Note: the PDK is modified. The flow below ran on IHP SG13G2 with a modified .lib file, in which the cells' delays, pin capacitances and power were randomly rescaled. The results are therefore not those of the original IHP SG13G2. The other PDK files (.lef, .gds, wire RC) are unchanged.

## src/rtl/fp_mul_arbiter.sv

```systemverilog
// Round-robin arbiter that time-shares one external floating-point multiplier
// between N_REQ valid/ready requesters, one operation in flight at a time.
module fp_mul_arbiter #(
    parameter int N_REQ       = 4,
    parameter int NB_MANTISSA = 8,
    parameter int NB_EXPONENT = 4,
    parameter int NB_DATA     = NB_MANTISSA + NB_EXPONENT + 1,
    parameter int NB_ID       = $clog2(N_REQ),
    parameter int MUL_LATENCY = 1
) (
    input  logic                     i_clock,
    input  logic                     i_reset,
    input  logic [N_REQ-1:0]         i_req_valid,
    input  logic [N_REQ*NB_DATA-1:0] i_req_data_1,
    input  logic [N_REQ*NB_DATA-1:0] i_req_data_2,
    output logic [N_REQ-1:0]         o_req_ready,
    output logic [NB_DATA-1:0]       o_mul_data_1,
    output logic [NB_DATA-1:0]       o_mul_data_2,
    input  logic [NB_DATA-1:0]       i_mul_data,
    input  logic                     i_mul_overflow,
    input  logic                     i_mul_underflow,
    output logic                     o_rsp_valid,
    output logic [NB_ID-1:0]         o_rsp_id,
    output logic [NB_DATA-1:0]       o_rsp_data,
    output logic                     o_rsp_overflow,
    output logic                     o_rsp_underflow,
    input  logic                     i_rsp_ready,
    output logic                     o_busy
);

    localparam int          NB_LAT  = $clog2(MUL_LATENCY + 1);
    localparam int unsigned N_REQ_U = N_REQ;

    typedef enum logic [1:0] {
        ST_IDLE,
        ST_WAIT,
        ST_RESP
    } state_t;

    state_t             state_q, state_d;
    logic [NB_ID-1:0]   rr_ptr_q, rr_ptr_d;
    logic [NB_LAT-1:0]  lat_cnt_q, lat_cnt_d;
    logic [NB_ID-1:0]   id_q, id_d;
    logic [NB_DATA-1:0] mul_data_1_q, mul_data_1_d;
    logic [NB_DATA-1:0] mul_data_2_q, mul_data_2_d;
    logic [NB_ID-1:0]   rsp_id_q, rsp_id_d;
    logic [NB_DATA-1:0] rsp_data_q, rsp_data_d;
    logic               rsp_overflow_q, rsp_overflow_d;
    logic               rsp_underflow_q, rsp_underflow_d;

    logic               grant_found;
    logic [NB_ID-1:0]   grant_id;
    logic               accept;

    function automatic logic [NB_ID-1:0] wrap_idx(input logic [NB_ID-1:0] base,
                                                  input int unsigned      off);
        return NB_ID'((32'(base) + off) % N_REQ_U);
    endfunction

    // Search upward from rr_ptr; the first valid requester wins.
    always_comb begin
        grant_found = 1'b0;
        grant_id    = '0;
        for (int unsigned i = 0; i < N_REQ_U; i++) begin
            if (!grant_found && i_req_valid[wrap_idx(rr_ptr_q, i)]) begin
                grant_found = 1'b1;
                grant_id    = wrap_idx(rr_ptr_q, i);
            end
        end
    end

    always_comb begin
        o_req_ready = '0;
        if (state_q == ST_IDLE && grant_found) begin
            o_req_ready[grant_id] = 1'b1;
        end
    end

    assign accept = |(i_req_valid & o_req_ready);

    always_comb begin
        state_d         = state_q;
        rr_ptr_d        = rr_ptr_q;
        lat_cnt_d       = lat_cnt_q;
        id_d            = id_q;
        mul_data_1_d    = mul_data_1_q;
        mul_data_2_d    = mul_data_2_q;
        rsp_id_d        = rsp_id_q;
        rsp_data_d      = rsp_data_q;
        rsp_overflow_d  = rsp_overflow_q;
        rsp_underflow_d = rsp_underflow_q;

        case (state_q)
            ST_IDLE: begin
                if (accept) begin
                    mul_data_1_d = i_req_data_1[grant_id*NB_DATA +: NB_DATA];
                    mul_data_2_d = i_req_data_2[grant_id*NB_DATA +: NB_DATA];
                    id_d         = grant_id;
                    rr_ptr_d     = wrap_idx(grant_id, 1);
                    lat_cnt_d    = NB_LAT'(MUL_LATENCY);
                    state_d      = ST_WAIT;
                end
            end
            ST_WAIT: begin
                lat_cnt_d = lat_cnt_q - 1'b1;
                if (lat_cnt_q == NB_LAT'(1)) begin
                    rsp_data_d      = i_mul_data;
                    rsp_overflow_d  = i_mul_overflow;
                    rsp_underflow_d = i_mul_underflow;
                    rsp_id_d        = id_q;
                    state_d         = ST_RESP;
                end
            end
            ST_RESP: begin
                if (i_rsp_ready) begin
                    state_d = ST_IDLE;
                end
            end
            default: begin
                state_d = ST_IDLE;
            end
        endcase
    end

    always_ff @(posedge i_clock) begin
        if (i_reset) begin
            state_q         <= ST_IDLE;
            rr_ptr_q        <= '0;
            lat_cnt_q       <= '0;
            id_q            <= '0;
            mul_data_1_q    <= '0;
            mul_data_2_q    <= '0;
            rsp_id_q        <= '0;
            rsp_data_q      <= '0;
            rsp_overflow_q  <= 1'b0;
            rsp_underflow_q <= 1'b0;
        end else begin
            state_q         <= state_d;
            rr_ptr_q        <= rr_ptr_d;
            lat_cnt_q       <= lat_cnt_d;
            id_q            <= id_d;
            mul_data_1_q    <= mul_data_1_d;
            mul_data_2_q    <= mul_data_2_d;
            rsp_id_q        <= rsp_id_d;
            rsp_data_q      <= rsp_data_d;
            rsp_overflow_q  <= rsp_overflow_d;
            rsp_underflow_q <= rsp_underflow_d;
        end
    end

    assign o_mul_data_1    = mul_data_1_q;
    assign o_mul_data_2    = mul_data_2_q;
    assign o_rsp_valid     = (state_q == ST_RESP);
    assign o_rsp_id        = rsp_id_q;
    assign o_rsp_data      = rsp_data_q;
    assign o_rsp_overflow  = rsp_overflow_q;
    assign o_rsp_underflow = rsp_underflow_q;
    assign o_busy          = (state_q != ST_IDLE);

endmodule
```

## config.mk

```make
export PLATFORM = ihp-sg13g2
export DESIGN_NAME = fp_mul_arbiter
export DESIGN_NICKNAME = d
export VERILOG_FILES = /design/src/rtl/fp_mul_arbiter.sv
export SDC_FILE = /design/constraint.sdc
export NUM_CORES = 1
export LEC_CHECK = 0
export CAP_MARGIN = 30
export CELL_PAD_IN_SITES_DETAIL_PLACEMENT = 0
export CELL_PAD_IN_SITES_GLOBAL_PLACEMENT = 1
export CORE_ASPECT_RATIO = 0.8
export CORE_UTILIZATION = 25
export DETAILED_ROUTE_END_ITERATION = 7
export DONT_BUFFER_PORTS = 1
export LIB_FILES = /design/modified/sg13g2_stdcell_typ_1p20V_25C.lib
export PLACE_DENSITY = 0.53
export SYNTH_ARGS = -nofsm -noshare
export SYNTH_HDL_FRONTEND = slang
export SYNTH_SLANG_ARGS = --single-unit
```

## constraint.sdc

```tcl
create_clock -name i_clock -period 1.3 [get_ports i_clock]
set_input_delay 0.13 -clock i_clock [delete_from_list [all_inputs] [get_ports i_clock]]
set_output_delay 0.13 -clock i_clock [all_outputs]
set_load 0.005 [all_outputs]
```

## ihp-sg13g2_excerpts/config.mk

```make
# Some lines of ihp-sg13g2/config.mk
# A value set with ?= is a default, which the design's own settings replace.
export DONT_USE_CELLS += \
sg13g2_lgcp_1 \
sg13g2_sighold \
sg13g2_slgcp_1 \
sg13g2_dfrbp_2
export CORE_MARGIN ?= 17.5
export PLACE_DENSITY ?= 0.65
export MIN_ROUTING_LAYER    ?= Metal2
export MAX_ROUTING_LAYER    ?= Metal5
```

## ihp-sg13g2_excerpts/tech.lef

```lef
# Some lines of ihp-sg13g2/lef/sg13g2_tech.lef
LAYER Metal1
  TYPE ROUTING ;
  DIRECTION HORIZONTAL ;
  PITCH 0.42 ;
  WIDTH 0.16 ;
END Metal1
LAYER Metal2
  TYPE ROUTING ;
  DIRECTION VERTICAL ;
  PITCH 0.48 ;
  WIDTH 0.20 ;
END Metal2
LAYER Metal3
  TYPE ROUTING ;
  DIRECTION HORIZONTAL ;
  PITCH 0.42 ;
  WIDTH 0.20 ;
END Metal3
LAYER Metal4
  TYPE ROUTING ;
  DIRECTION VERTICAL ;
  PITCH 0.48 ;
  WIDTH 0.20 ;
END Metal4
LAYER Metal5
  TYPE ROUTING ;
  DIRECTION HORIZONTAL ;
  PITCH 0.42 ;
  WIDTH 0.20 ;
END Metal5
# Some lines of ihp-sg13g2/lef/sg13g2_stdcell.lef
SITE CoreSite
  CLASS CORE ;
  SIZE 0.48 BY 3.78 ;
END CoreSite
```

## ihp-sg13g2_excerpts/setRC.tcl

```tcl
# Some lines of ihp-sg13g2/setRC.tcl
# Resistance in kohm and capacitance in pF, per um of wire. Final timing uses extracted values instead.
set_layer_rc -layer Metal2 -resistance 2.53519E-03 -capacitance 1.69121E-04
set_layer_rc -layer Metal3 -resistance 1.54329E-03 -capacitance 1.82832E-04
set_layer_rc -layer Metal4 -resistance 6.31424E-04 -capacitance 1.66454E-04
set_layer_rc -layer Metal5 -resistance 6.84051E-04 -capacitance 8.57431E-05
set_wire_rc -signal -resistance 2.07259E-03 -capacitance 1.73072E-04
set_wire_rc -clock -resistance 2.48603E-03 -capacitance 1.44812E-04
```

## ihp-sg13g2_excerpts/modified/cells.lib

```liberty
/* modified .lib (not the original values) */
/* Excerpt of the modified library that the flow read. Cells: for some kinds of gate, the type with
   the most instances after synthesis of the first run. It also covers part of the worst setup path
   after synthesis of the first run. Some of that path's arcs have their delay table, with only the
   index points near the path's slews and loads. Where several tables fit an arc's edges, the
   slowest sets its delay; tables that set no delay on this path are left out. The other tables are
   samples, cut to their first index points. Other cells, attributes and tables are omitted. */
/* /design/modified/sg13g2_stdcell_typ_1p20V_25C.lib (modified) */
library (sg13g2_stdcell_typ_1p20V_25C) {
  delay_model : table_lookup;
  capacitive_load_unit (1,pf);
  leakage_power_unit : "1pW";
  time_unit : "1ns";
  voltage_unit : "1V";
  input_threshold_pct_fall : 50;
  input_threshold_pct_rise : 50;
  nom_voltage : 1.2;
  output_threshold_pct_fall : 50;
  output_threshold_pct_rise : 50;
  slew_lower_threshold_pct_fall : 20;
  slew_lower_threshold_pct_rise : 20;
  slew_upper_threshold_pct_fall : 80;
  slew_upper_threshold_pct_rise : 80;
  power_lut_template (POWER_7x7ds1) {
    variable_1 : input_transition_time;
    variable_2 : total_output_net_capacitance;
  }
  lu_table_template (TIMING_DELAY_7x7ds1) {
    variable_1 : input_net_transition;
    variable_2 : total_output_net_capacitance;
  }
  power_lut_template (passive_POWER_7x1ds1) {
    variable_1 : input_transition_time;
  }
  cell (sg13g2_a21oi_1) {
    area : 9.072;
    cell_leakage_power : 73.2653;
    pin (Y) {
      direction : "output";
      function : "!((A1*A2)+B1)";
      max_capacitance : 0.3;
      timing () {
        related_pin : "A1";
        timing_sense : negative_unate;
        timing_type : combinational;
        cell_fall (TIMING_DELAY_7x7ds1) {
          index_1 ("0.0966, 0.174");
          index_2 ("0.001, 0.0234, 0.039");
          values ( \
            "0.0851044, 0.218596, 0.298705", \
            "0.107714, 0.264413, 0.348978" \
          );
        }
      }
      internal_power () {
        related_pin : "B1";
        rise_power (POWER_7x7ds1) {
          index_1 ("0.0186, 0.0966");
          index_2 ("0.001, 0.0234");
          values ( \
            "0.00246935, 0.00296204", \
            "0.0024039, 0.00268801" \
          );
        }
      }
    }
    pin (A1) {
      direction : "input";
      capacitance : 0.00289336;
      rise_capacitance : 0.00286648;
      fall_capacitance : 0.00292024;
    }
    pin (A2) {
      direction : "input";
      capacitance : 0.00292751;
      rise_capacitance : 0.00297199;
      fall_capacitance : 0.00288303;
    }
    pin (B1) {
      direction : "input";
      capacitance : 0.00276316;
      rise_capacitance : 0.00283085;
      fall_capacitance : 0.00269548;
    }
  }
  cell (sg13g2_a221oi_1) {
    area : 14.5152;
    pin (Y) {
      direction : "output";
      function : "!((A1*A2)+(B1*B2)+C1)";
      max_capacitance : 0.3;
      timing () {
        related_pin : "A2";
        timing_sense : negative_unate;
        timing_type : combinational;
        when : "(A1 * B1 * !B2 * !C1)";
        cell_rise (TIMING_DELAY_7x7ds1) {
          index_1 ("0.0186, 0.0966, 0.174");
          index_2 ("0.001, 0.0234");
          values ( \
            "0.14709, 0.394666", \
            "0.184621, 0.433756", \
            "0.210118, 0.462795" \
          );
        }
      }
      timing () {
        related_pin : "B1";
        timing_sense : negative_unate;
        timing_type : combinational;
        when : "(A1 * !A2 * B2 * !C1)";
        cell_rise (TIMING_DELAY_7x7ds1) {
          index_1 ("0.0186, 0.0966, 0.174");
          index_2 ("0.001, 0.0234");
          values ( \
            "0.11834, 0.367328", \
            "0.15141, 0.404178", \
            "0.175567, 0.436377" \
          );
        }
      }
    }
    pin (A1) {
      direction : "input";
      capacitance : 0.00284789;
      rise_capacitance : 0.0028236;
      fall_capacitance : 0.00287218;
    }
    pin (A2) {
      direction : "input";
      capacitance : 0.00288237;
      rise_capacitance : 0.00292873;
      fall_capacitance : 0.00283602;
    }
    pin (B1) {
      direction : "input";
      capacitance : 0.00280755;
      rise_capacitance : 0.00279956;
      fall_capacitance : 0.00281554;
    }
    pin (B2) {
      direction : "input";
      capacitance : 0.00289977;
      rise_capacitance : 0.00296184;
      fall_capacitance : 0.0028377;
    }
    pin (C1) {
      direction : "input";
      capacitance : 0.00274166;
      rise_capacitance : 0.00281604;
      fall_capacitance : 0.00266729;
    }
  }
  cell (sg13g2_and3_1) {
    area : 12.7008;
    cell_leakage_power : 57.1982;
    pin (X) {
      direction : "output";
      function : "(A*B*C)";
      max_capacitance : 0.3;
      timing () {
        related_pin : "A";
        timing_sense : positive_unate;
        timing_type : combinational;
        cell_rise (TIMING_DELAY_7x7ds1) {
          index_1 ("0.0186, 0.0966, 0.174");
          index_2 ("0.001, 0.0234");
          values ( \
            "0.0791124, 0.145647", \
            "0.107096, 0.17408", \
            "0.127467, 0.195802" \
          );
        }
      }
    }
    pin (A) {
      direction : "input";
      capacitance : 0.00220608;
      rise_capacitance : 0.00219988;
      fall_capacitance : 0.00221226;
    }
    pin (B) {
      direction : "input";
      capacitance : 0.00218754;
      rise_capacitance : 0.00222418;
      fall_capacitance : 0.00215089;
    }
    pin (C) {
      direction : "input";
      capacitance : 0.00219456;
      rise_capacitance : 0.00224165;
      fall_capacitance : 0.00214746;
    }
  }
  cell (sg13g2_buf_1) {
    area : 7.2576;
    cell_leakage_power : 75.0156;
    pin (X) {
      direction : "output";
      function : "A";
      max_capacitance : 0.3;
    }
    pin (A) {
      direction : "input";
      capacitance : 0.00196915;
      rise_capacitance : 0.00199468;
      fall_capacitance : 0.00194362;
    }
  }
  cell (sg13g2_buf_4) {
    area : 14.5152;
    pin (X) {
      direction : "output";
      function : "A";
      max_capacitance : 1.2;
      timing () {
        related_pin : "A";
        timing_sense : positive_unate;
        timing_type : combinational;
        cell_fall (TIMING_DELAY_7x7ds1) {
          index_1 ("0.0186, 0.0966");
          index_2 ("0.001, 0.0936");
          values ( \
            "0.0674402, 0.136778", \
            "0.107833, 0.178259" \
          );
        }
      }
    }
    pin (A) {
      direction : "input";
      capacitance : 0.00322087;
      rise_capacitance : 0.0033575;
      fall_capacitance : 0.00308425;
    }
  }
  cell (sg13g2_dfrbpq_1) {
    area : 48.9888;
    cell_leakage_power : 296.099;
    pin (Q) {
      direction : "output";
      function : "IQ";
      max_capacitance : 0.3;
      timing () {
        related_pin : "CLK";
        timing_sense : non_unate;
        timing_type : rising_edge;
        cell_fall (TIMING_DELAY_7x7ds1) {
          index_1 ("0.0186, 0.0966");
          index_2 ("0.001, 0.0234");
          values ( \
            "0.121885, 0.165203", \
            "0.151596, 0.195014" \
          );
        }
      }
    }
    pin (CLK) {
      direction : "input";
      capacitance : 0.00238192;
      rise_capacitance : 0.00255364;
      fall_capacitance : 0.00218159;
      internal_power () {
        rise_power (passive_POWER_7x1ds1) {
          index_1 ("0.0186, 0.0966, 0.174");
          values ( \
            "0.0122619, 0.0118332, 0.0118625" \
          );
        }
      }
    }
    pin (D) {
      direction : "input";
      capacitance : 0.00122087;
      rise_capacitance : 0.0012122;
      fall_capacitance : 0.00122956;
    }
    pin (RESET_B) {
      direction : "input";
      capacitance : 0.00437453;
      rise_capacitance : 0.00438307;
      fall_capacitance : 0.00436741;
    }
    ff (IQ,IQN) {
      clear : "RESET_B'";
      clocked_on : "CLK";
      next_state : "D";
    }
  }
  cell (sg13g2_inv_1) {
    area : 5.4432;
    cell_leakage_power : 42.8422;
    pin (Y) {
      direction : "output";
      function : "!(A)";
      max_capacitance : 0.3;
      timing () {
        related_pin : "A";
        timing_sense : negative_unate;
        timing_type : combinational;
        cell_rise (TIMING_DELAY_7x7ds1) {
          index_1 ("0.0186, 0.0966, 0.174");
          index_2 ("0.001, 0.0234, 0.039");
          values ( \
            "0.0199478, 0.08235, 0.124293", \
            "0.0386384, 0.123558, 0.167172", \
            "0.0479755, 0.156199, 0.2049" \
          );
        }
      }
    }
    pin (A) {
      direction : "input";
      capacitance : 0.00260938;
      rise_capacitance : 0.00265647;
      fall_capacitance : 0.0025623;
    }
  }
  cell (sg13g2_nand2_1) {
    area : 7.2576;
    cell_leakage_power : 33.3107;
    pin (Y) {
      direction : "output";
      function : "!(A*B)";
      max_capacitance : 0.3;
    }
    pin (A) {
      direction : "input";
      capacitance : 0.00259734;
      rise_capacitance : 0.00263488;
      fall_capacitance : 0.0025598;
    }
    pin (B) {
      direction : "input";
      capacitance : 0.00268031;
      rise_capacitance : 0.00278643;
      fall_capacitance : 0.00257418;
    }
  }
  cell (sg13g2_nand2b_2) {
    area : 14.5152;
    pin (Y) {
      direction : "output";
      function : "!(!A_N*B)";
      max_capacitance : 0.6;
      timing () {
        related_pin : "A_N";
        timing_sense : positive_unate;
        timing_type : combinational;
        cell_fall (TIMING_DELAY_7x7ds1) {
          index_1 ("0.0186, 0.0966");
          index_2 ("0.001, 0.0468, 0.078");
          values ( \
            "0.106109, 0.237174, 0.321267", \
            "0.154208, 0.285555, 0.369757" \
          );
        }
      }
    }
    pin (A_N) {
      direction : "input";
      capacitance : 0.00197971;
      rise_capacitance : 0.00200888;
      fall_capacitance : 0.00195055;
    }
    pin (B) {
      direction : "input";
      capacitance : 0.00505409;
      rise_capacitance : 0.00513754;
      fall_capacitance : 0.00497065;
    }
  }
  cell (sg13g2_nor2_1) {
    area : 7.2576;
    cell_leakage_power : 35.6571;
    pin (Y) {
      direction : "output";
      function : "!(A+B)";
      max_capacitance : 0.3;
    }
    pin (A) {
      direction : "input";
      capacitance : 0.00301027;
      rise_capacitance : 0.00298206;
      fall_capacitance : 0.00303849;
    }
    pin (B) {
      direction : "input";
      capacitance : 0.00288987;
      rise_capacitance : 0.00296284;
      fall_capacitance : 0.00281689;
    }
  }
  cell (sg13g2_nor2b_2) {
    area : 12.7008;
    pin (Y) {
      direction : "output";
      function : "!(A+!B_N)";
      max_capacitance : 0.6;
      timing () {
        related_pin : "A";
        timing_sense : negative_unate;
        timing_type : combinational;
        cell_fall (TIMING_DELAY_7x7ds1) {
          index_1 ("0.174, 0.3294");
          index_2 ("0.001, 0.0468");
          values ( \
            "0.0746262, 0.237304", \
            "0.0934237, 0.315966" \
          );
        }
      }
    }
    pin (A) {
      direction : "input";
      capacitance : 0.00561493;
      rise_capacitance : 0.0057697;
      fall_capacitance : 0.00546018;
    }
    pin (B_N) {
      direction : "input";
      capacitance : 0.00265367;
      rise_capacitance : 0.00269777;
      fall_capacitance : 0.00260956;
    }
  }
  cell (sg13g2_o21ai_1) {
    area : 9.072;
    cell_leakage_power : 75.984;
    pin (Y) {
      direction : "output";
      function : "!((A1+A2)*B1)";
      max_capacitance : 0.3;
      timing () {
        related_pin : "A1";
        timing_sense : negative_unate;
        timing_type : combinational;
        cell_rise (TIMING_DELAY_7x7ds1) {
          index_1 ("0.0186, 0.0966, 0.174");
          index_2 ("0.001, 0.0234");
          values ( \
            "0.0955833, 0.319787", \
            "0.136348, 0.366126", \
            "0.162854, 0.405784" \
          );
        }
      }
      internal_power () {
        related_pin : "B1";
        rise_power (POWER_7x7ds1) {
          index_1 ("0.0186, 0.0966");
          index_2 ("0.001, 0.0234");
          values ( \
            "0.00212315, 0.002767", \
            "0.00193088, 0.00247109" \
          );
        }
      }
    }
    pin (A1) {
      direction : "input";
      capacitance : 0.00330412;
      rise_capacitance : 0.0033949;
      fall_capacitance : 0.00321334;
    }
    pin (A2) {
      direction : "input";
      capacitance : 0.00327379;
      rise_capacitance : 0.00345699;
      fall_capacitance : 0.00309059;
    }
    pin (B1) {
      direction : "input";
      capacitance : 0.00314544;
      rise_capacitance : 0.00323363;
      fall_capacitance : 0.00305725;
    }
  }
  cell (sg13g2_or2_1) {
    area : 9.072;
    cell_leakage_power : 58.5964;
    pin (X) {
      direction : "output";
      function : "(A+B)";
      max_capacitance : 0.3;
      timing () {
        related_pin : "A";
        timing_sense : positive_unate;
        timing_type : combinational;
        cell_rise (TIMING_DELAY_7x7ds1) {
          index_1 ("0.0186, 0.0966");
          index_2 ("0.001, 0.0234");
          values ( \
            "0.0586214, 0.127235", \
            "0.0972716, 0.166429" \
          );
        }
      }
    }
    pin (A) {
      direction : "input";
      capacitance : 0.00192563;
      rise_capacitance : 0.00191825;
      fall_capacitance : 0.00193299;
    }
    pin (B) {
      direction : "input";
      capacitance : 0.00179175;
      rise_capacitance : 0.00183219;
      fall_capacitance : 0.00175131;
    }
  }
  cell (sg13g2_tiehi) {
    area : 7.2576;
    cell_leakage_power : 33.0977;
    pin (L_HI) {
      direction : "output";
      function : "1";
    }
  }
}
```

(results with the modified .lib)
; ---- Word level (Yosys, flattened, before mapping)
; Cells that the tools add are included.
[totals]
register_bits = 50
latchBits = 0
mem_bits_rw = 0
mem_bits_ro = 0
input_bits = 126
out_inout_bits = 49
wordCells = 71
mem_count = 0
[classes]
n_addsub = 5
n_mul = 1
div = 0
magnitude_cmp = 6
eq_ne = 5
shifts = 2
muxes = 25
n_bitwise = 1
reduce_logical = 16
[op_table]
columns = op, n
row1 = $shiftx 52x7->13, 2
row2 = $lt 2x3->1 const B, 5
row3 = $mux 2, 7
row4 = $mux 1, 10
row5 = $bmux 1 s2, 4
row6 = $mul 2x4->6 const B, 1
row7 = $pmux 2 s3, 1
row8 = $reduce_and 2->1, 3
row9 = $logic_and 1x1->1, 5
row10 = $add 2x1->2 const B, 2
row11 = $add 2x2->2 const B, 2
row12 = $and 4x4->4, 1
row13 = $mux 4, 1
row14 = $ne 2x2->1 const B, 2
row15 = $reduce_bool 2->1, 2
row16 = $reduce_or 4->1, 1
row17 = $logic_not 1->1, 3
row18 = $reduce_and 3->1, 1
row19 = $demux 1 s2, 1
row20 = $eq 2x1->1 const B, 1
row21 = $eq 2x2->1 const B, 1
row22 = $ge 2x1->1 const B, 1
row23 = $logic_not 2->1, 1
row24 = $ne 2x1->1 const B, 1
row25 = 2 further kinds, 2

; ---- Longest topological paths before layout
; Gate-level depths: netlist of the first run.
[logic_depth]
word_depth = 21
ltp_mapped = 8
depth_no_buf = 5

; ---- Least setup slack after synthesis of the first run
; OpenSTA, ideal clock, no wires.
[synth_path]
path_kind = register -> register
start = register rr_ptr_q[0]
end = register mul_data_1_q[0] (netlist: o_mul_data_1[0])
setup_time_ns = 0.104
arrival_time_ns = 0.986
required_ns = 1.196
path_slack_ns = 0.209
stages_incl_launch_ff = 7
path_buffers = 1
period_less_slack_ns = 1.091
path_cell_list = dfrbpq_1 nand2b_2 a221oi_1 nor2b_2 buf_4 a221oi_1 a21oi_1
[synth_via]
elab_chain_cells = 20
elab_cells_between_ends = 37
cone_classes = 3 x add/sub / 1 x mul / 2 x order compare / 1 x shift / 19 x mux / 1 x bitwise / 10 x reduce/logical
[synth_lines]
columns = item, line
row1 = start: declaration, 41  ; logic [NB_ID-1:0] rr_ptr_q, rr_ptr_d;
row2 = start signal: assignment, 139  ; rr_ptr_q <= rr_ptr_d;
row3 = "parallel branches: the longest is 20 deep, another holds $mul 2x4->6", n/a
row4 = end signal: assignment, 142  ; mul_data_1_q <= mul_data_1_d;
row5 = end: declaration, 44  ; logic [NB_DATA-1:0] mul_data_1_q, mul_data_1_d;
; Several ways; the timed one is not identified. The select of a mux whose other input is x is not followed.
; A chain may end at the register's enable or synchronous reset.

; ---- Worst setup path in the final report of the first run
[layout_path]
start = register rr_ptr_q[1]
end = register mul_data_1_q[3] (netlist: o_mul_data_1[3])
; Same word-level chain as after synthesis.

; ---- Use of the excerpt's cells after synthesis of the first run
[synth_cell_usage]
columns = lib_cell, n, total_area_um2
row1 = a21oi_1, 76, 689.5
row2 = o21ai_1, 57, 517.1
row3 = dfrbpq_1, 50, 2449.4
row4 = nand2_1, 41, 297.6
row5 = inv_1, 32, 174.2
row6 = a221oi_1, 30, 435.5
row7 = and3_1, 27, 342.9
row8 = buf_1, 13, 94.3
row9 = nor2_1, 7, 50.8
row10 = buf_4, 6, 87.1
row11 = or2_1, 4, 36.3
row12 = nor2b_2, 2, 25.4
row13 = nand2b_2, 1, 14.5
row14 = tiehi, 1, 7.3
row15 = types not in the excerpt (13), 47, 622.3
row16 = all cells, 394, 5844.1

; ---- Slew, load and delay along the worst setup path after synthesis of the first run
; OpenSTA, ideal clock, no wires.
[synth_launch]
path_kind = register -> register
launch_clk_at_ns = 0.0000
[synth_arcs]
columns = lib_cell, arc, edge_in_out, input_transition_ns, fanout, load_cap_pF, cell_delay_ns, out_arrival_ns
row1 = dfrbpq_1, CLK -> Q, rise -> fall, 0.0000, 7, 0.0170, 0.1456, 0.1456
row2 = nand2b_2, A_N -> Y, fall -> fall, 0.0476, 2, 0.0057, 0.1374, 0.2831
row3 = a221oi_1, B1 -> Y, fall -> rise, 0.0426, 1, 0.0058, 0.1818, 0.4649
row4 = nor2b_2, A -> Y, rise -> fall, 0.1760, 5, 0.0144, 0.1228, 0.5877
row5 = buf_4, A -> X, fall -> fall, 0.0874, 10, 0.0278, 0.1235, 0.7111
row6 = a221oi_1, A2 -> Y, fall -> rise, 0.0409, 1, 0.0029, 0.1785, 0.8896
row7 = a21oi_1, A1 -> Y, rise -> fall, 0.1311, 1, 0.0012, 0.0967, 0.9863
[synth_capture]
arrival_time_ns = 0.9863
required_ns = 1.1955
path_slack_ns = 0.2092

(results with the modified .lib)
==> results.toml, run 1 <==
[placed_design]
dp_hpwl_microns = 14300
portBuffers = 0
place.gp.congestion = 0.613

[clocking]
clock_latency_ns = 0.19
cts_tree = "built"
cts-root-buf = "buf_8"
cts_sinks = 50
cts-buffers-inserted = 9
h-tree-depth = 3
cts.reportedPaths.clkPinSlew_ns = 0.04
cts_max_path_buffers = 2

[synthesis]
syn_area_per_cell_sq_um = 14.8
synth_compound_area_share_pct = 29.0
yosysWarnings = 1
netlist_instances = 394
yosysSeqAreaShare_pct = 41.9
synth_comb_area_leader = "compound AO/OA/AOI/OAI gates"
synthSimpleGateAreaFrac_pct = 17.1
synth_xor_area_share_pct = 0
syn_area_sq_um = 5840
synth_cell_type_count = 27
synth.mux.area_fraction_pct = 0
synth_seq_cells = 50

[timing]
hold_violations = 0
whs_ns = 0.0629
final-setup-viol-count = 6
period_share_pct = 102
drv_slew = 0
fmax_ghz = 0.754
drv_fanout = 0
worst_slack_ns = -0.0266
finalClockSkew_ns = 0.00693
finalCriticalPeriod_ns = 1.33
worstMarginPinSlew_ns = 0.271
relSlewSlack_pct = 89.2
rsz0062_at_grt = "yes"

[cells_and_area]
antennaDiodeCount = 0
area_growth_pct = 26.6
fill_cells = 1545
drive_gt1_share_pct = 20.0
multi_input_area_sq_um = 2830
final_nets = 651
postLayoutCoreUtil_pct = 32.8
seqCellArea_sq_um = 2450

[floorplanning]
dieHeight_microns = 172
taps = 0
rows = 35
die_area_sq_um = 35400
initial_utilization_pct = 25.9
boundaryPins = 175
core_area_sq_um = 22500
die_x_microns = 206

[detailed_routing]
drt-initial-drc-count = 99
drc_errors = 0
final_antenna_net_count = 0
wirelength_metal2_microns = 8830
metal3_length_microns = 8790
route.metal4.wl_microns = 207
vias = 3081
dr.pass1.iters = 4
routed_wirelength_microns = 17800
dr.max_layer_used = "Metal4"
routedWlPerCell_microns = 33.7
vias_per_cell = 5.82

[global_route]
grt_remaining_overflow = 0
grt_use_total_pct = 6.55
grt_pass1_wl_microns = 24700
antenna_found_initial = 0
grt_pass1_vias = 3227
grt_max_degree = 21

[pwr]
peakVddDrop_uv = 6530
power.net_switching_w = 0.000975
pwr-share-seq_pct = 58.6
power_frac_comb_pct = 21.3
p_per_area_nw_per_um2 = 607
p_leak_nw = 559
internal-power_w = 0.00352
swShare_pct = 21.7
pwr-share-clk_pct = 20.1

[setup_path]
startpoint = "rr_ptr_q[1]$_SDFFE_PP0P_"
rrSetupSlack_ns = -0.03
r2r-start = "rr_ptr_q[1]$_SDFFE_PP0P_"
r2r_end = "o_mul_data_1[3]$_SDFFE_PP0P_"
cp-end-kind = "register"
worstPathArrival_ns = 1.41
worstSetupEndpoint = "o_mul_data_1[3]$_SDFFE_PP0P_"
r2r_cells = 7
path_class = "reg2reg"
cp_max_fo = 7
worstSetupStartpointType = "register"
crit_required_ns = 1.38

[outcome]
failed_checks = "negative setup slack"
status = "complete, but fails checks"

[run]
cap_violations = 0

[min_path]
min_path_type = "in2reg"
hold_depth = 2
==> cell families (layout without fill, tap and decap cells) <==
group                  Yosys count  after routing
buffers and inverters           71            157
AO/OA/AOI/OAI                  167            167
other                            1             50
flip-flops                      50             50
AND/OR/NAND/NOR                105            105
==> cell usage in the layout, fill, tap and decap left out, drive strengths merged <==
cell type	n
nand2b	4
a221oi	30
a21oi	77
nor3	4
a22oi	1
nor2b	7
nand3	1
dlygate4sd3	2
dfrbpq	50
or2	4
buf	117
a21o	2
or3	1
o21ai	57
nor2	10
and2	5
and3	27
inv	38
nand2	41
tiehi	50
nor4	1
==> critical path, cell delays in order, from the launching register on <==
cell	delay, ns
dfrbpq_2	0.16
buf_1	0.10
nor2_2	0.07
a221oi_1	0.19
nor2b_2	0.15
buf_8	0.13
a221oi_1	0.26
a21oi_1	0.16
==> worst min path at each step <==
stage | from | end | slack, ns
2_1_floorplan | i_reset | lat_cnt_q$_SDFFE_PP0P_ | 0.19
3_3_place_gp | i_reset | o_rsp_data[4]$_SDFFE_PP0P_ | 0.19
3_5_place_dp | i_reset | o_rsp_data[12]$_SDFFE_PP0P_ | 0.19
4_1_cts | i_mul_data[6] | o_rsp_data[6]$_SDFFE_PP0P_ | 0.04
5_1_grt | i_mul_data[1] | o_rsp_data[1]$_SDFFE_PP0P_ | 0.04
6_report | i_mul_data[6] | o_rsp_data[6]$_SDFFE_PP0P_ | 0.06
==> metal layers <==
| layer | vias to the layer above | track usage [%] |
|---|---|---|
| Metal3 | 47 | 12.0 |
| Metal5 | - | 0 |
| Metal4 | 0 | 0 |
| Metal1 | 1655 | - |
| Metal2 | 1379 | 14.4 |
==> cells in the mapped netlist, drive strengths merged <==
cell     n  share of area, %
and3    27               5.9
o21ai   57               8.8
nand3    1              0.16
a22oi    1              0.19
a221oi  30               7.5
or3      1              0.22
nor2    10               1.4
nand2   41               5.1
a21o     2              0.43
nor2b    7               1.2
dfrbpq  50                42
nand2b   4              0.71
a21oi   77                12
nor3     4              0.62
inv     32               3.0
nor4     1              0.37
or2      4              0.62
buf     39               8.9
tiehi    1              0.12
and2     5              0.78
==> flip-flops by register name, summed over array words and instances, names as in the netlist <==
register / flops
o_mul_data_2: 13
o_rsp_overflow: 1
o_rsp_data: 13
state_q: 2
o_rsp_id: 2
o_rsp_underflow: 1
id_q: 2
rr_ptr_q: 2
o_mul_data_1: 13
lat_cnt_q: 1
==> through the flow <==
step	area, sq um	cells	setup TNS [ns]	power, W	worst slack [ns]
after floorplan	6200	443	0	0.00319	0.209
after global placement	6250	475	-2.16	0.00338	-0.170
after detailed placement	6250	475	-2.18	0.00338	-0.170
after CTS	6840	514	-0.233	0.00440	-0.0272
after global routing	7400	529	-2.77	0.00472	-0.164
final	7400	529	-0.0674	0.00450	-0.0266
==> power groups by stage <==
stage | clock [W] | sequential, W | combinational, W
3_3_place_gp | 0 | 0.00267 | 0.000712
3_5_place_dp | 0 | 0.00267 | 0.000719
2_1_floorplan | 0 | 0.00262 | 0.000570
4_1_cts | 0.000953 | 0.00264 | 0.000804
5_1_grt | 0.00101 | 0.00265 | 0.00106
6_report | 0.000902 | 0.00264 | 0.000957
==> what timing repair did <==
| item | CTS | global route |
|---|---|---|
| resized for setup | 27 | 65 |
| hold endpoints to repair | 20 | 0 |
| pin swaps | 17 | 39 |
| hold buffers | 2 | 0 |
| endpoints found under the setup margin | 29 | 32 |
| setup buffers | 23 | 16 |
==> final cells by class <==
| cell class | instances | share of cell area, % |
|---|---|---|
| multi-input cells | 272 | 38.2 |
| clock buffers | 9 | 2.87 |
| repair buffers | 110 | 18.0 |
| inverters | 32 | 2.38 |
| flip-flops and latches | 50 | 33.1 |
| clock inverters | 6 | 0.441 |
| tie cells | 50 | 4.90 |
No activity file was read; power rests on OpenSTA's default activity.
==> inputs of run 2 (changes only) <==
--- a/config.mk
+++ b/config.mk
@@ -8,12 +8,13 @@
 export CAP_MARGIN = 30
 export CELL_PAD_IN_SITES_DETAIL_PLACEMENT = 0
 export CELL_PAD_IN_SITES_GLOBAL_PLACEMENT = 1
-export CORE_ASPECT_RATIO = 0.8
 export CORE_UTILIZATION = 25
+export CTS_BUF_LIST = sg13g2_buf_8
 export DETAILED_ROUTE_END_ITERATION = 7
 export DONT_BUFFER_PORTS = 1
 export LIB_FILES = /design/modified/sg13g2_stdcell_typ_1p20V_25C.lib
 export PLACE_DENSITY = 0.53
+export SKIP_CTS_REPAIR_TIMING = 1
 export SYNTH_ARGS = -nofsm -noshare
 export SYNTH_HDL_FRONTEND = slang
 export SYNTH_SLANG_ARGS = --single-unit
(results with the modified .lib)
==> results.toml, run 2 (synthesis gave the netlist of run 1 again) <==
[clocking]
h-tree-depth = 3
cts-buffers-inserted = 9
cts_tree = "built"
cts-root-buf = "buf_8"
cts_sinks = 50
clock_latency_ns = 0.19
cts_max_path_buffers = 2
cts.reportedPaths.clkPinSlew_ns = 0.04

[cells_and_area]
postLayoutCoreUtil_pct = 30.6
area_growth_pct = 20.3
final_nets = 636
final_cells = 514
layout_common_cells = "a21oi_1, o21ai_1, tiehi, buf_1, dfrbpq_1"
layout_commonest_cell = "a21oi_1"
antennaDiodeCount = 0
drive_gt1_share_pct = 15.8

[floorplanning]
die_area_sq_um = 35300
die_x_microns = 188
boundaryPins = 175
dieHeight_microns = 188
core_area_sq_um = 23000
initial_utilization_pct = 25.4
taps = 0
rows = 40

[timing]
finalClockSkew_ns = 0.00518
setup_tns_ns = -0.0350
period_share_pct = 102
rsz0062_at_grt = "yes"
final-setup-viol-count = 4
relSlewSlack_pct = 83.1
whs_ns = 0.0605
drv_slew = 0
worst_slack_ns = -0.0237
finalCriticalPeriod_ns = 1.32
fmax_ghz = 0.755
drv_fanout = 1
worstMarginPinSlew_ns = 0.425
hold_violations = 0

[placed_design]
dp_slack_ns = -0.131
portBuffers = 0
place.gp.congestion = 0.579
dp_hpwl_microns = 14100
numPlacedInstances = 471

[setup_path]
r2r-start = "rr_ptr_q[1]$_SDFFE_PP0P_"
r2r_end = "o_mul_data_2[7]$_SDFFE_PP0P_"
r2r_cells = 8
rrSetupSlack_ns = -0.01
worstPathArrival_ns = 1.19
crit_required_ns = 1.17
worstSetupStartpointType = "register"
cp-end-kind = "primary output"
cp_max_fo = 4
path_class = "reg2out"

[global_route]
grt_max_degree = 23
grt_use_total_pct = 6.35
grt_pass1_vias = 3085
grt_remaining_overflow = 0
antenna_found_initial = 0
grt_pass1_wl_microns = 24200

[detailed_routing]
vias_per_cell = 6.06
dr.pass1.iters = 4
routed_wirelength_microns = 17300
final_antenna_net_count = 0
routedWlPerCell_microns = 33.7
drc_errors = 0
vias = 3115
drt-initial-drc-count = 147

[min_path]
min_to = "o_rsp_data[11]$_SDFFE_PP0P_"
hp-start = "i_mul_data[11]"
hold_depth = 2
min_path_type = "in2reg"

[pwr]
peakVddDrop_uv = 5090
p_leak_nw = 585
p_per_area_nw_per_um2 = 627

[outcome]
failed_checks = "max-fanout violations, negative setup slack"
status = "complete, but fails checks"

[run]
cap_violations = 0
## run 2: cell types whose count changed in the layout (fill, tap and decap cells not counted), sizes merged
cell | previous run | this run
buf | 117 | 102
## run 2: metal layers
layer / wire, microns / vias to the layer above / track usage, %
Metal5: 6 / - / 0
Metal4: 213 / 2 / 0
Metal3: 8290 / 56 / 10.8
Metal2: 8800 / 1429 / 15.0
Metal1: - / 1628 / -
## run 2: power breakdown
part | internal, W | switching [W]
Clock | 0.000497 | 0.000387
Combinational | 0.000426 | 0.000456
Sequential | 0.00255 | 0.0000921
## run 2: layout make-up
cell class / instances / area [sq um]
Inverter: 32 / 174
Tie cell: 50 / 363
Multi-Input combinational cell: 272 / 2780
Sequential cell: 50 / 2450
Timing Repair Buffer: 95 / 1010
Clock buffer: 9 / 212
Fill cell: 1608 / 16000
Clock inverter: 6 / 32.7
## run 2: worst max-delay path by stage
stage	start	endpoint	slack, ns	cells after the start
detailed placement	rr_ptr_q[1]$_SDFFE_PP0P_	o_mul_data_1[6]$_SDFFE_PP0P_	-0.13	7
floorplan	rr_ptr_q[0]$_SDFFE_PP0P_	o_mul_data_1[0]$_SDFFE_PP0P_	0.21	6
finish	rr_ptr_q[0]$_SDFFE_PP0P_	o_req_ready[1]	-0.02	8
global placement	rr_ptr_q[1]$_SDFFE_PP0P_	o_mul_data_1[6]$_SDFFE_PP0P_	-0.10	7
CTS	state_q[1]$_SDFFE_PP0P_	o_req_ready[1]	-0.26	6
global route	rr_ptr_q[0]$_SDFFE_PP0P_	o_req_ready[1]	-0.15	8
## run 2: stage by stage
step	area, sq um	power [W]
2_1_floorplan	6200	0.00319
3_3_place_gp	6200	0.00336
3_5_place_dp	6200	0.00336
4_1_cts	6440	0.00427
5_1_grt	7030	0.00462
6_report	7030	0.00441
## run 2: critical path, cell delays in order, from the launching register on
cell and delay [ns]:
dfrbpq_2 0.16, buf_8 0.08, nor2b_1 0.07, or3_1 0.18, a21oi_2 0.11, nand2_2 0.09
buf_2 0.10, nor2_2 0.09, buf_2 0.11
